[config.mk]
export PLATFORM = ihp-sg13g2
export DESIGN_NAME = div_unit_flat
export DESIGN_NICKNAME = d
export VERILOG_FILES = /design/src/rtl/div_unit_if.sv /design/src/rtl/div_unit.sv /design/src/flat_wrapper.sv
export SDC_FILE = /design/constraint.sdc
export NUM_CORES = 1
export LEC_CHECK = 0
export ABC_AREA = 0
export ABC_CLOCK_PERIOD_IN_PS = 4500
export BUFFER_PORTS_ARGS = -buffer_cell sg13g2_buf_4
export CORE_ASPECT_RATIO = 1.25
export CORE_MARGIN = 30
export CORE_UTILIZATION = 23
export CTS_CLUSTER_DIAMETER = 60
export CTS_CLUSTER_SIZE = 5
export DETAILED_ROUTE_END_ITERATION = 8
export HOLD_SLACK_MARGIN = 0.02
export PLACE_DENSITY = 0.42
export SLEW_MARGIN = 20
export SYNTH_ARGS = -nofsm -noshare
export SYNTH_HDL_FRONTEND = slang
export SYNTH_SLANG_ARGS = --single-unit
[constraint.sdc]
create_clock -name clk -period 4.5 [get_ports clk]
set_clock_uncertainty 0.2 [all_clocks]
set_input_delay 1.35 -clock clk [delete_from_list [all_inputs] [get_ports clk]]
set_output_delay 1.35 -clock clk [all_outputs]
set_load 0.05 [all_outputs]
[src/rtl/div_unit_if.sv]
// Operand/result handshake between the ID/EX pipeline and the iterative divider.
interface div_unit_if #(
  parameter int XLEN = 32
);
  logic            start_in;
  logic [1:0]      op_in;
  logic [XLEN-1:0] dividend_in;
  logic [XLEN-1:0] divisor_in;
  logic            flush_in;
  logic            busy_out;
  logic            done_out;
  logic [XLEN-1:0] result_out;

  modport master (
    output start_in, op_in, dividend_in, divisor_in, flush_in,
    input  busy_out, done_out, result_out
  );

  modport slave (
    input  start_in, op_in, dividend_in, divisor_in, flush_in,
    output busy_out, done_out, result_out
  );
endinterface

[src/rtl/div_unit.sv]
// Iterative radix-2 restoring RV32M divider (DIV/DIVU/REM/REMU), one quotient bit per cycle.
// Optional macro DIV_EARLY_OUT_EN: finish in one cycle when |dividend| < |divisor|.
module div_unit #(
  parameter int XLEN  = 32,
  parameter int CNT_W = 6
) (
  input  logic        clk,
  input  logic        rst_n,
  div_unit_if.slave   bus
);

  typedef enum logic [1:0] {IDLE, CALC, DONE} state_t;

  localparam logic [XLEN-1:0] SMIN = {1'b1, {(XLEN-1){1'b0}}};
  localparam logic [XLEN-1:0] ONES = {XLEN{1'b1}};

  state_t                  state;
  logic [XLEN-1:0]         rem_p0;
  logic [XLEN-1:0]         quo_p0;
  logic [XLEN-1:0]         dvsr_p0;
  logic [CNT_W-1:0]        cnt_p0;
  logic                    neg_q_p0;
  logic                    neg_r_p0;
  logic                    is_rem_p0;
  logic                    busy;
  logic                    done;
  logic [XLEN-1:0]         result;

  logic                    op_signed;
  logic                    op_rem;
  logic                    dvd_neg;
  logic                    dvs_neg;
  logic [XLEN-1:0]         dvd_abs;
  logic [XLEN-1:0]         dvs_abs;
  logic                    div_zero;
  logic                    ovf;
  logic                    special;
  logic [XLEN-1:0]         spec_res;
  logic                    accept;
  logic signed [XLEN:0]    trial;
  logic [XLEN-1:0]         rem_nxt;
  logic [XLEN-1:0]         quo_nxt;
  logic [XLEN-1:0]         fin_res;
  logic                    last_iter;

  // Conditional two's-complement negation; wrap of the most negative value is intended.
  function automatic logic [XLEN-1:0] cond_neg(input logic [XLEN-1:0] v, input logic neg);
    return neg ? (~v + 1'b1) : v;
  endfunction

  // Start capture: operand magnitudes, signs and one-cycle special results
  always_comb begin
    op_signed = ~bus.op_in[0];
    op_rem    = bus.op_in[1];
    dvd_neg   = op_signed & bus.dividend_in[XLEN-1];
    dvs_neg   = op_signed & bus.divisor_in[XLEN-1];
    dvd_abs   = cond_neg(bus.dividend_in, dvd_neg);
    dvs_abs   = cond_neg(bus.divisor_in, dvs_neg);
    div_zero  = (bus.divisor_in == '0);
    ovf       = op_signed & (bus.dividend_in == SMIN) & (bus.divisor_in == ONES);
    special   = div_zero | ovf;
    spec_res  = '0;
    if (div_zero) begin
      spec_res = op_rem ? bus.dividend_in : ONES;
    end else if (ovf) begin
      spec_res = op_rem ? '0 : SMIN;
`ifdef DIV_EARLY_OUT_EN
    end else if (dvd_abs < dvs_abs) begin
      special  = 1'b1;
      spec_res = op_rem ? bus.dividend_in : '0;
`endif
    end
    accept = bus.start_in & ~bus.flush_in;
  end

  // Iteration: trial subtract keeps the shifted-out remainder MSB in bit XLEN
  always_comb begin
    trial = $signed({rem_p0, quo_p0[XLEN-1]}) - $signed({1'b0, dvsr_p0});
    if (!trial[XLEN]) begin
      rem_nxt = trial[XLEN-1:0];
      quo_nxt = {quo_p0[XLEN-2:0], 1'b1};
    end else begin
      rem_nxt = {rem_p0[XLEN-2:0], quo_p0[XLEN-1]};
      quo_nxt = {quo_p0[XLEN-2:0], 1'b0};
    end
    fin_res   = is_rem_p0 ? cond_neg(rem_nxt, neg_r_p0) : cond_neg(quo_nxt, neg_q_p0);
    last_iter = (cnt_p0 == CNT_W'(XLEN-1));
  end

  always_ff @(posedge clk or negedge rst_n) begin
    if (!rst_n) begin
      state     <= IDLE;
      rem_p0    <= '0;
      quo_p0    <= '0;
      dvsr_p0   <= '0;
      cnt_p0    <= '0;
      neg_q_p0  <= 1'b0;
      neg_r_p0  <= 1'b0;
      is_rem_p0 <= 1'b0;
      busy      <= 1'b0;
      done      <= 1'b0;
      result    <= '0;
    end else begin
      case (state)
        CALC: begin
          if (bus.flush_in) begin
            state <= IDLE;
            busy  <= 1'b0;
            done  <= 1'b0;
          end else begin
            rem_p0 <= rem_nxt;
            quo_p0 <= quo_nxt;
            cnt_p0 <= cnt_p0 + 1'b1;
            if (last_iter) begin
              state  <= DONE;
              busy   <= 1'b0;
              done   <= 1'b1;
              result <= fin_res;
            end
          end
        end
        default: begin
          // IDLE and DONE accept a new operation identically, enabling back-to-back issue
          if (accept && special) begin
            state  <= DONE;
            busy   <= 1'b0;
            done   <= 1'b1;
            result <= spec_res;
          end else if (accept) begin
            state     <= CALC;
            busy      <= 1'b1;
            done      <= 1'b0;
            rem_p0    <= '0;
            quo_p0    <= dvd_abs;
            dvsr_p0   <= dvs_abs;
            cnt_p0    <= '0;
            neg_q_p0  <= dvd_neg ^ dvs_neg;
            neg_r_p0  <= dvd_neg;
            is_rem_p0 <= op_rem;
          end else begin
            state <= IDLE;
            busy  <= 1'b0;
            done  <= 1'b0;
          end
        end
      endcase
    end
  end

  assign bus.busy_out   = busy;
  assign bus.done_out   = done;
  assign bus.result_out = result;

endmodule
[src/flat_wrapper.sv]
// flat-port wrapper written by rule: the top's interface ports become plain ports
module div_unit_flat 
#(
  parameter int XLEN  = 32,
  parameter int CNT_W = 6
)
  (clk, rst_n, bus_start_in, bus_op_in, bus_dividend_in, bus_divisor_in, bus_flush_in, bus_busy_out, bus_done_out, bus_result_out);
  div_unit_if #(.XLEN(XLEN)) bus_i ();
  input  logic clk;
  input  logic rst_n;
  input wire logic [$bits(bus_i.start_in)-1:0] bus_start_in;
  input wire logic [$bits(bus_i.op_in)-1:0] bus_op_in;
  input wire logic [$bits(bus_i.dividend_in)-1:0] bus_dividend_in;
  input wire logic [$bits(bus_i.divisor_in)-1:0] bus_divisor_in;
  input wire logic [$bits(bus_i.flush_in)-1:0] bus_flush_in;
  output wire logic [$bits(bus_i.busy_out)-1:0] bus_busy_out;
  output wire logic [$bits(bus_i.done_out)-1:0] bus_done_out;
  output wire logic [$bits(bus_i.result_out)-1:0] bus_result_out;
  assign bus_i.start_in = bus_start_in;
  assign bus_i.op_in = bus_op_in;
  assign bus_i.dividend_in = bus_dividend_in;
  assign bus_i.divisor_in = bus_divisor_in;
  assign bus_i.flush_in = bus_flush_in;
  assign bus_busy_out = bus_i.busy_out;
  assign bus_done_out = bus_i.done_out;
  assign bus_result_out = bus_i.result_out;
  div_unit #(.XLEN(XLEN), .CNT_W(CNT_W)) u_core (.clk(clk), .rst_n(rst_n), .bus(bus_i));
endmodule
## Word-level counts from Yosys, hierarchy flattened

Index checks and enable logic that the tools add are counted.
Widths: inputs -> output; s select.

- Register bits after elaboration: 141
- Input port bits: 70
- Output and inout bits: 34

- Add/subtract/negate cells: 6
- Bitwise logic cells: 15
- Equal/unequal tests: 8
- Muxes and demuxes: 41
- Reduce and logical (&&, ||, !) cells: 7

Operators with widths:

| kind | number |
|---|---|
| $mux 32 | 22 |
| $add 32x1->32 const B | 4 |
| $not 32->32 | 4 |
| $eq 32x32->1 const B | 2 |
| $sub 33x33->33 | 1 |
| $logic_not 32->1 | 1 |
| $mux 6 | 4 |
| $mux 1 | 11 |
| $reduce_and 3->1 | 3 |
| $mux 2 | 4 |
| $add 6x1->6 const B | 1 |
| $eq 6x5->1 const B | 1 |
| $and 1x1->1 | 5 |
| $ne 2x2->1 const B | 2 |
| $not 1->1 | 4 |
| $reduce_bool 2->1 | 2 |
| $ne 3x2->1 const B | 1 |
| $eq 2x1->1 const B | 1 |
| $ne 2x1->1 const B | 1 |
| $logic_and 1x1->1 | 1 |
| $or 1x1->1 | 1 |
| $xor 1x1->1 | 1 |

## Longest topological paths before layout

Gate-level depths: netlist of the first run.

- Depth after elaboration: 9
- Gate-level depth with buffers: 24
- Mapped depth without buffers: 15

## Worst setup path before layout of the first run

Ideal clock, no wire load.

- Path kind: input port to flip-flop
- From: in bus_divisor_in[1]
- To: reg u_core.result[15], in the netlist u_core.bus.result_out[15]
- Required time: 4181 ps
- Path buffers: 7
- Slack: 604 ps
- Stages on the path: 18
- Data arrival time: 3577 ps
- Path through: buf_2 -> nor4_1 -> and4_1 -> buf_1 -> nand4_1 -> nor4_1 -> and3_1 -> nand4_1 -> buf_2 -> nor4_1 -> buf_2 -> a21oi_1 -> inv_1 -> a21oi_1 -> buf_2 -> buf_4 -> buf_2 -> a21o_1

- Word-level cells in the longest chain between the ends: 6
- Elaborated cells between the ends (all ways): 11
- Classes of those cells: eq/ne: 1; mux: 4; bitwise: 2; reduce/logical: 4

Ends and longest elaborated chain:

| what | line | text |
|---|---|---|
| from (decl) | flat_wrapper.sv:14 | `input wire logic [$bits(bus_i.divisor_in)-1:0] bus_divisor_in;` |
| $eq 32x32->1 | div_unit.sv:60 | `ovf = op_signed & (bus.dividend_in == SMIN) & (bus.divisor_in == ONES);` |
| $and 1x1->1 | div_unit.sv:60 |  |
| $mux 32 / $or 1x1->1 (equally long branches) | div_unit.sv:65, div_unit.sv:61 |  |
| $mux 32 / $logic_and 1x1->1 (equally long branches) | div_unit.sv:63, div_unit.sv:124 |  |
| $mux 32 / $reduce_bool 2->1 (equally long branches) | -- |  |
| $mux 32 / $reduce_and 3->1 (equally long branches) | -- |  |
| to (signal assigned) | div_unit.sv:118 | `result <= fin_res;` |
| to (signal assigned) | div_unit.sv:128 | `result <= spec_res;` |
| to (decl) | div_unit.sv:27 | `logic [XLEN-1:0] result;` |

Parallel ways exist; a longest one is shown, timed or not. The select of a mux whose other input is x is not followed.
A chain may end at the register's enable or synchronous reset.

## Worst setup path after layout of the first run

- From: in bus_divisor_in[1]
- To: reg u_core.result[28], in the netlist u_core.bus.result_out[28]

The elaborated chain is that of the path after synthesis.

==> summary.txt, run 1 <==
Cells and area
  • # diodes: 0
  • Fillers: 7126
  • Share of layout cells above drive strength 1: 0.101
  • Most common cell after layout, fill and taps aside: o21ai_1
  • Fin cells: 1974
  • Final core utilization: 0.263
  • Most frequent cells in the layout: 235 x o21ai_1, 182 x nand2_1, 159 x nor2_1
  • P&R area growth vs syn: 13.4%
  • Layout net count: 2035

Timing
  • Final Hold Viols: 0
  • Final TNS setup: 0 ns
  • RSZ-0062 raised after global routing: false
  • Max-slew violation count: 0
  • Final period util: 0.938
  • Final Setup Violations: 0
  • Max-fanout violation count: 1
  • Worst slew margin relative to its limit: 0.800
  • Fmax: 237 MHz
  • Minimum clock period after layout: 4.22 ns
  • Worst slew pin tran: 0.501 ns

Setup path
  • Crit start category: primary input
  • Crit path to: u_core.bus.result_out[28]$_DFFE_PN0P_
  • FF-to-FF End: u_core.bus.result_out[23]$_DFFE_PN0P_
  • Crit. Startpoint: bus_divisor_in[1]
  • R2R Setup Slk: 0.52 ns
  • CP Capture Type: register
  • Kind of critical path: primary input to register
  • Required time worst endpoint: 4.47 ns
  • Worst-path maximum fanout: 8
  • Worst reg-to-reg path cell count: 18
  • WP data arrival: 4.19 ns
  • R2R Path Start: u_core.quo_p0[31]$_DFFE_PN0P_

Routing
  • Antenna Nets Post-Route: 0
  • Drt drc: 0
  • Avg Vias per Cell: 6.53
  • Final Routed Wirelength: 64100 um
  • Detailed-route via count: 12900
  • DR WL/cell: 32.5 um
  • Drt first pass iters: 5
  • DRT iter0 DRCs: 764

Status
  • Failing checks: fanout limit
  • Status: finished, violations left

Clock network
  • Postcts setup bufs: 0
  • CTS tree: done
  • Worst skew pair latency: 0.30 ns
  • Cts hold-fix bufs: 0
  • CTS Root Cell: buf_16
  • Num CTS Buffers: 49
  • H-tree levels: 5
  • Post-cts resize count: 0
  • Sink Count: 139
  • Clk buf depth: 3
  • Worst-path clk slew: 0.02 ns

Power
  • Sw Ratio: 0.254
  • Sw Pwr: 1320 uW
  • Clock power frac: 0.416
  • Leakage power: 4.80 uW
  • Gate power share: 0.194
  • Pwr/cell area: 195 nW/um2
  • Flop pwr share: 0.390
  • Peak supply drop: 0.00416 V
  • Internal: 3880 uW

Synthesis
  • Synth top area share: 0.289
  • Synth area leaders: dfrbpq_1 29%, o21ai_1 9.1%, xnor2_1 7.0%
  • Syn nets: 1955
  • #FFs+latches synth: 139
  • Register area share after synthesis: 0.289
  • Post-synth cell types: 36
  • Cells after Synth: 1885
  • Ys flop type: dfrbpq_1
  • Syn Area/Cell: 12.5 um2
  • Mapped Area: 23500 um2
  • Warnings, synthesis: 1
  • Cell taking the most area after synthesis: dfrbpq_1

Place
  • Placed insts: 1914
  • Routability cong.: 0.505
  • DP HPWL: 53100 um
  • Number of I/O port buffers: 103

Run
  • Max Cap Violations: 0

Global route
  • Vias in the first global route: 13436
  • First-pass GRT wire length: 96000 um
  • Initial antenna violation count: 0
  • Overall routing resource usage: 0.0573
  • Grt ovf: 0
  • Largest net degree at the start of global routing: 17

Floorplanning
  • Die Y: 418 um
  • Tap cells: 0
  • Std-Cell Rows: 94
  • Ports: 104
  • Die span in x: 346 um
  • Die area: 145000 um2
  • Initial Util: 0.232
  • Core area: 101000 um2

Min path
  • Worst hold path type: register to register
## critical path, stage by stage
cell and delay [ns]:
buf_4 0.07, nor4_1 0.28, and4_1 0.27, nand4_1 0.18
nor4_1 0.26, and3_1 0.23, nand4_1 0.26, nor4_1 0.20
buf_1 0.21, a21oi_1 0.12, inv_1 0.06, a21oi_1 0.09
buf_2 0.16, buf_1 0.16, a21oi_1 0.11, o21ai_1 0.06
nand3b_1 0.11
## flip-flops by register name, indices dropped and copies added, names as in the netlist
| register | flops |
|---|---|
| u_core.cnt_p0 | 6 |
| u_core.dvsr_p0 | 32 |
| u_core.state | 1 |
| u_core.neg_q_p0 | 1 |
| u_core.bus.done_out | 1 |
| u_core.neg_r_p0 | 1 |
| u_core.quo_p0 | 32 |
| u_core.bus.result_out | 32 |
| u_core.rem_p0 | 32 |
| u_core.is_rem_p0 | 1 |
## worst min-delay path by stage
stage	from	end	slack (ns)	depth (start not counted)
2_1_floorplan	u_core.cnt_p0[2]$_DFFE_PN0P_	u_core.cnt_p0[2]$_DFFE_PN0P_	0.08	2
3_3_place_gp	u_core.bus.result_out[0]$_DFFE_PN0P_	u_core.bus.result_out[0]$_DFFE_PN0P_	0.08	2
3_5_place_dp	u_core.bus.result_out[0]$_DFFE_PN0P_	u_core.bus.result_out[0]$_DFFE_PN0P_	0.08	2
4_1_cts	u_core.bus.result_out[0]$_DFFE_PN0P_	u_core.bus.result_out[0]$_DFFE_PN0P_	0.09	2
5_1_grt	u_core.bus.result_out[0]$_DFFE_PN0P_	u_core.bus.result_out[0]$_DFFE_PN0P_	0.10	2
6_report	u_core.bus.result_out[0]$_DFFE_PN0P_	u_core.bus.result_out[0]$_DFFE_PN0P_	0.09	2
## power by group through the flow
stage          logic, uW  clock network (uW)  registers, uW
6_report            1010                2170           2030
5_1_grt             1130                2250           2050
4_1_cts             1010                2190           2030
3_5_place_dp        1010                   0           2040
3_3_place_gp        1000                   0           2040
2_1_floorplan        842                   0           1920
## logic make-up after synthesis
group	share of synthesized area
XOR/XNOR	0.104
AND/OR/NAND/NOR	0.290
flip-flops	0.289
buffers and inverters	0.114
AO/OA/AOI/OAI	0.191
multiplexers	0.0123
## cells in the mapped netlist, types with 34 or more instances
library cell	count
o21ai_1	235
buf_1	190
nand2_1	182
nor2_1	159
dfrbpq_1	139
a21oi_1	131
xnor2_1	113
inv_1	80
nand3_1	74
nand2b_1	58
xor2_1	55
nor3_1	51
buf_2	45
nand4_1	38
nor4_1	36
nor2b_1	34
## routing by layer
layer	routed length, um	vias to the layer above	global-route usage
Metal2	31700	6112	0.131
Metal1	-	6607	-
Metal5	0	-	0
Metal4	912	0	0
Metal3	31500	181	0.101
## area by class of cell
cell class,instances,area [um2],share of cell area
Timing Repair Buffer,284,3090,0.116
Clock buffer,49,2220,0.0833
Multi-Input combinational cell,1409,14100,0.527
Clock inverter,11,59.9,0.00224
Sequential cell,139,6810,0.255
Inverter,82,450,0.0169
## through the flow
stage / hold WS (ns) / worst slack (ns) / instance area, um2 / power [uW]
final: 0.0895 / 0.281 / 26700 / 5200
after global routing: 0.103 / 0.0498 / 26700 / 5430
after detailed placement: 0.0848 / -0.0315 / 24400 / 3050
after floorplan: 0.0775 / 0.604 / 23500 / 2760
after CTS: 0.0921 / 0.303 / 26700 / 5230
after global placement: 0.0799 / 0.0243 / 24400 / 3040
No activity file was read; power rests on OpenSTA's default activity.
==> run 2, diff against run 1 <==
Settings changed: RECOVER_POWER from default to 50.
==> summary.txt, run 2 (synthesis gave the netlist of run 1 again) <==
Routing
  • Drt first pass iters: 4
  • DRT iter0 DRCs: 773
  • Detailed-route via count: 12942
  • DR WL/cell: 32.5 um
  • Metal4 wire len: 962 um
  • Metal3 Wirelength: 31400 um
  • Antenna Nets Post-Route: 0
  • Avg Vias per Cell: 6.56
  • Drt drc: 0
  • Final Routed Wirelength: 64100 um
  • Wl on Metal2: 31700 um

Setup path
  • Required time worst endpoint: 4.47 ns
  • WP data arrival: 4.21 ns
  • Crit-path slowest cell: nor4_1
  • CP max stage delay: 0.28 ns
  • CP Capture Type: register
  • Worst-path maximum fanout: 8
  • Kind of critical path: primary input to register
  • Buffers & Inverters on Critical Path: 5
  • Crit path cell chain: buf_4 > nor4_1 > and4_1 > nand4_1 > nor4_1 > and3_1 > nand4_1 > nor4_1 > buf_1 > a21oi_1 > inv_1 > a21oi_1 > buf_2 > buf_1 > a21oi_1 > o21ai_1 > nand3b_1
  • Crit start category: primary input
  • Crit-path leading delay family: simple AND/OR/NAND/NOR gates

Power
  • Pwr/cell area: 196 nW/um2
  • Clock power frac: 0.416
  • Internal: 3880 uW
  • Sw Pwr: 1320 uW
  • Flop pwr share: 0.390
  • Tot Pwr: 5210 uW
  • Sw Ratio: 0.254
  • Peak supply drop: 0.00421 V
  • Leakage power: 4.80 uW
  • Gate power share: 0.194

Floorplanning
  • Core area: 101000 um2
  • Initial Util: 0.232
  • Die area: 145000 um2
  • Die span in x: 346 um
  • Tap cells: 0
  • Std-Cell Rows: 94
  • Die Y: 418 um
  • Ports: 104

Timing
  • RSZ-0062 raised after global routing: false
  • Worst slew pin tran: 0.506 ns
  • Minimum clock period after layout: 4.24 ns
  • Hold slack final: 0.0840 ns
  • Max-slew violation count: 0
  • Worst slew margin relative to its limit: 0.798
  • Final period util: 0.942
  • Setup WS post-layout: 0.260 ns
  • Final Hold Viols: 0
  • Fmax: 236 MHz
  • Final Setup Violations: 0
  • Max-fanout violation count: 1

Clock network
  • Sink Count: 139
  • CTS Root Cell: buf_16
  • Num CTS Buffers: 49
  • Worst-path clk slew: 0.02 ns
  • Clk buf depth: 3
  • Postcts setup bufs: 0
  • Cts hold-fix bufs: 0
  • H-tree levels: 5
  • Post-cts resize count: 0
  • Worst skew pair latency: 0.30 ns
  • CTS tree: done

Cells and area
  • Multi-input logic area: 14100 um2
  • Share of layout cells above drive strength 1: 0.0887
  • Fin cells: 1974
  • Layout net count: 2035
  • Most frequent cells in the layout: 235 x o21ai_1, 182 x nand2_1, 171 x buf_1
  • # diodes: 0
  • Register Area: 6810 um2
  • Fillers: 7143
  • Most common cell after layout, fill and taps aside: o21ai_1
  • P&R area growth vs syn: 12.6%

Global route
  • First-pass GRT wire length: 96000 um
  • Largest net degree at the start of global routing: 17
  • Vias in the first global route: 13436
  • Overall routing resource usage: 0.0573
  • Grt ovf: 0
  • Initial antenna violation count: 0

Run
  • Max Cap Violations: 0

Place
  • Routability cong.: 0.505
  • Number of I/O port buffers: 103
  • DP Worst Slack: -0.0315 ns
  • Placed insts: 1914
  • DP HPWL: 53100 um

Min path
  • Worst hold path type: register to register

Status
  • Failing checks: fanout limit
  • Status: finished, violations left
-- run 2: cell count changes in the layout (fill, tap and decap cells not counted) --
cell and change:
buf_4 -24, buf_1 +24
-- run 2: worst reg2reg max path, delay by kind of cell (launching register included) --
| kind | cells | stage delay, ns |
|---|---|---|
| compound gates | 9 | 1.83 |
| simple gates | 5 | 1.03 |
| buf+inv | 4 | 0.58 |
| flops | 1 | 0.22 |
-- run 2: final timing paths --
check | slack, ns | to | startpoint | cells after the start
min reg2reg | 0.08 | u_core.bus.result_out[0]$_DFFE_PN0P_ | u_core.bus.result_out[0]$_DFFE_PN0P_ | 2
max reg2reg | 0.54 | u_core.bus.result_out[23]$_DFFE_PN0P_ | u_core.quo_p0[31]$_DFFE_PN0P_ | 18
max in group asynchronous | 1.86 | u_core.bus.result_out[4]$_DFFE_PN0P_ | rst_n | 5
max | 0.26 | u_core.bus.result_out[28]$_DFFE_PN0P_ | bus_divisor_in[1] | 17
min | 0.08 | u_core.bus.result_out[0]$_DFFE_PN0P_ | u_core.bus.result_out[0]$_DFFE_PN0P_ | 2
min in group asynchronous | 1.35 | u_core.rem_p0[28]$_DFFE_PN0P_ | rst_n | 1
-- run 2: metrics by stage --
stage / setup TNS (ns) / utilization / cell area (um2)
floorplan: 0 / - / 23500
global placement: 0 / 0.240 / 24400
detailed placement: -0.0713 / 0.241 / 24400
CTS: 0 / 0.263 / 26700
global route: 0 / 0.261 / 26500
finish: 0 / 0.261 / 26500
-- run 2: power by group through the flow --
| stage | clock, uW | sequential, uW | combinational, uW |
|---|---|---|---|
| 2_1_floorplan | 0 | 1920 | 842 |
| 3_3_place_gp | 0 | 2040 | 1000 |
| 3_5_place_dp | 0 | 2040 | 1010 |
| 4_1_cts | 2190 | 2030 | 1010 |
| 5_1_grt | 2250 | 2050 | 1130 |
| 6_report | 2170 | 2030 | 1010 |
-- run 2: final cells by class --
class	count	share of cell area
Clock buffer	49	0.0838
Multi-Input combinational cell	1409	0.530
Inverter	82	0.0170
Sequential cell	139	0.257
Clock inverter	11	0.00226
Timing Repair Buffer	284	0.110
-- run 2: metal layers --
metal   global-route usage  vias up  part of all wire
Metal5                   0        -                 0
Metal4                   0        0             0.015
Metal3               0.101      195              0.49
Metal2               0.131     6139              0.49
Metal1                   -     6608                 -
==> run 3, diff against run 2 <==
Settings changed: ABC_CLOCK_PERIOD_IN_PS 4500 to 3700, PLACE_DENSITY 0.42 to 0.43.
Clock period 4.5 ns to 3.7 ns, I/O delays scaled along.
==> summary.txt, run 3 (synthesis gave the netlist of run 1 again) <==
Power
  • Clock power frac: 0.413
  • Gate power share: 0.202
  • Peak supply drop: 0.00359 V
  • Leakage power: 4.77 uW
  • Flop pwr share: 0.385
  • Tot Pwr: 6390 uW
  • Pwr/cell area: 234 nW/um2
  • Internal: 4760 uW
  • Sw Pwr: 1620 uW
  • Sw Ratio: 0.254

Setup path
  • Crit-path slowest cell: or4_1
  • Crit start category: primary input
  • WP data arrival: 3.48 ns
  • Kind of critical path: primary input to register
  • Buffers & Inverters on Critical Path: 5
  • CP max stage delay: 0.24 ns
  • R2R Setup Slk: 0.35 ns
  • Crit path cell chain: buf_4 > or4_1 > nor4_1 > nand4_1 > buf_1 > nor4_2 > nand3b_1 > nor3_1 > nor2b_1 > a21oi_1 > inv_1 > a21oi_1 > buf_4 > buf_2 > nand2_1 > o21ai_1 > a21o_1
  • Worst-path maximum fanout: 8
  • Required time worst endpoint: 3.68 ns
  • Crit-path leading delay family: simple AND/OR/NAND/NOR gates
  • CP Capture Type: register

Cells and area
  • # diodes: 0
  • P&R area growth vs syn: 16.1%
  • Layout net count: 2098
  • Fin cells: 2037
  • Fillers: 7088
  • Final core utilization: 0.269
  • Most common cell after layout, fill and taps aside: o21ai_1
  • Share of layout cells above drive strength 1: 0.0938
  • Most frequent cells in the layout: 235 x o21ai_1, 218 x buf_1, 182 x nand2_1

Timing
  • Minimum clock period after layout: 3.50 ns
  • Worst slew pin tran: 0.433 ns
  • Final Hold Viols: 0
  • Max-fanout violation count: 1
  • Max-slew violation count: 0
  • Final period util: 0.946
  • Fmax: 286 MHz
  • RSZ-0062 raised after global routing: false
  • Final Setup Violations: 0
  • Worst slew margin relative to its limit: 0.827

Clock network
  • CTS Root Cell: buf_16
  • Num CTS Buffers: 49
  • H-tree levels: 5
  • Worst skew pair latency: 0.30 ns
  • Worst-path clk slew: 0.02 ns
  • CTS tree: done
  • Sink Count: 139
  • Clk buf depth: 3
  • Post-cts resize count: 0

Status
  • Failing checks: fanout limit
  • Status: finished, violations left

Routing
  • Drt drc: 0
  • Antenna Nets Post-Route: 0
  • DRT iter0 DRCs: 645
  • Detailed-route via count: 13038
  • Metal3 Wirelength: 31800 um
  • DR WL/cell: 31.5 um
  • Drt first pass iters: 5
  • Top layer in use: Metal5
  • Wl on Metal2: 31400 um
  • Avg Vias per Cell: 6.40
  • Final Routed Wirelength: 64100 um
  • Metal4 wire len: 946 um

Floorplanning
  • Tap cells: 0
  • Die span in x: 346 um
  • Core area: 101000 um2
  • Std-Cell Rows: 94
  • Ports: 104
  • Die area: 145000 um2
  • Die Y: 418 um
  • Initial Util: 0.232

Place
  • Placed insts: 1973
  • Routability cong.: 0.509
  • Number of I/O port buffers: 103
  • DP HPWL: 53500 um

Global route
  • Largest net degree at the start of global routing: 17
  • Vias in the first global route: 13579
  • Grt ovf: 0
  • Initial antenna violation count: 0
  • First-pass GRT wire length: 96100 um
  • Overall routing resource usage: 0.0572

Run
  • Max Cap Violations: 0

Min path
  • Worst hold path type: register to register
==> run 3: repair_timing <==
action / in CTS / in global routing
setup endpoints to repair: 0 / 11
setup buffers: 0 / 4
hold buffers: 0 / 0
hold endpoints to repair: 0 / 0
==> run 3: area by class of cell <==
| class | instances | area (um2) | area share |
|---|---|---|---|
| Sequential cell | 139 | 6810 | 0.249 |
| Timing Repair Buffer | 347 | 3720 | 0.136 |
| Clock inverter | 11 | 59.9 | 0.00219 |
| Multi-Input combinational cell | 1409 | 14100 | 0.515 |
| Clock buffer | 49 | 2220 | 0.0813 |
| Inverter | 82 | 450 | 0.0165 |
==> run 3: metal layers <==
metal / vias up / track usage
Metal1: 6734 / -
Metal3: 216 / 0.103
Metal4: 2 / 0.000116
Metal5: - / 0
Metal2: 6086 / 0.127
==> run 3: path summary, 6_finish.rpt <==
check	from	to	depth (start not counted)
worst max-delay path	bus_dividend_in[10]	u_core.bus.result_out[16]$_DFFE_PN0P_	17
worst min-delay path	u_core.bus.result_out[3]$_DFFE_PN0P_	u_core.bus.result_out[3]$_DFFE_PN0P_	2
worst max register to register	u_core.rem_p0[17]$_DFFE_PN0P_	u_core.bus.result_out[31]$_DFFE_PN0P_	17
worst min register to register	u_core.bus.result_out[3]$_DFFE_PN0P_	u_core.bus.result_out[3]$_DFFE_PN0P_	2
max in group asynchronous	rst_n	u_core.quo_p0[5]$_DFFE_PN0P_	4
min in group asynchronous	rst_n	u_core.cnt_p0[0]$_DFFE_PN0P_	1
==> run 3: worst reg2reg max path, delay by kind of cell (launching register included) <==
kind            cells  stage delay [ns]
simple gates        8             1.48
buf+inv             4             0.59
xor+xnor            1             0.19
flops               1             0.27
compound gates      4             0.49
==> run 3: power groups by stage <==
stage               Sequential, uW  Clock [uW]  Combinational [uW]
detailed placement            2480           0                1290
floorplan                     2340           0                1020
global route                  2490        2740                1440
global placement              2480           0                1280
finish                        2460        2640                1290
CTS                           2470        2660                1290
==> run 3: through the flow <==
step	setup slack [ns]	cell area, um2	TNS (ns)	hold WS (ns)
2_1_floorplan	0.0440	23500	0	0.0775
3_3_place_gp	-0.129	25200	-6.39	0.0808
3_5_place_dp	-0.0838	25200	-2.59	0.0820
4_1_cts	0.248	27500	0	0.0886
5_1_grt	0.00378	27300	0	0.104
6_report	0.199	27300	0	0.0768
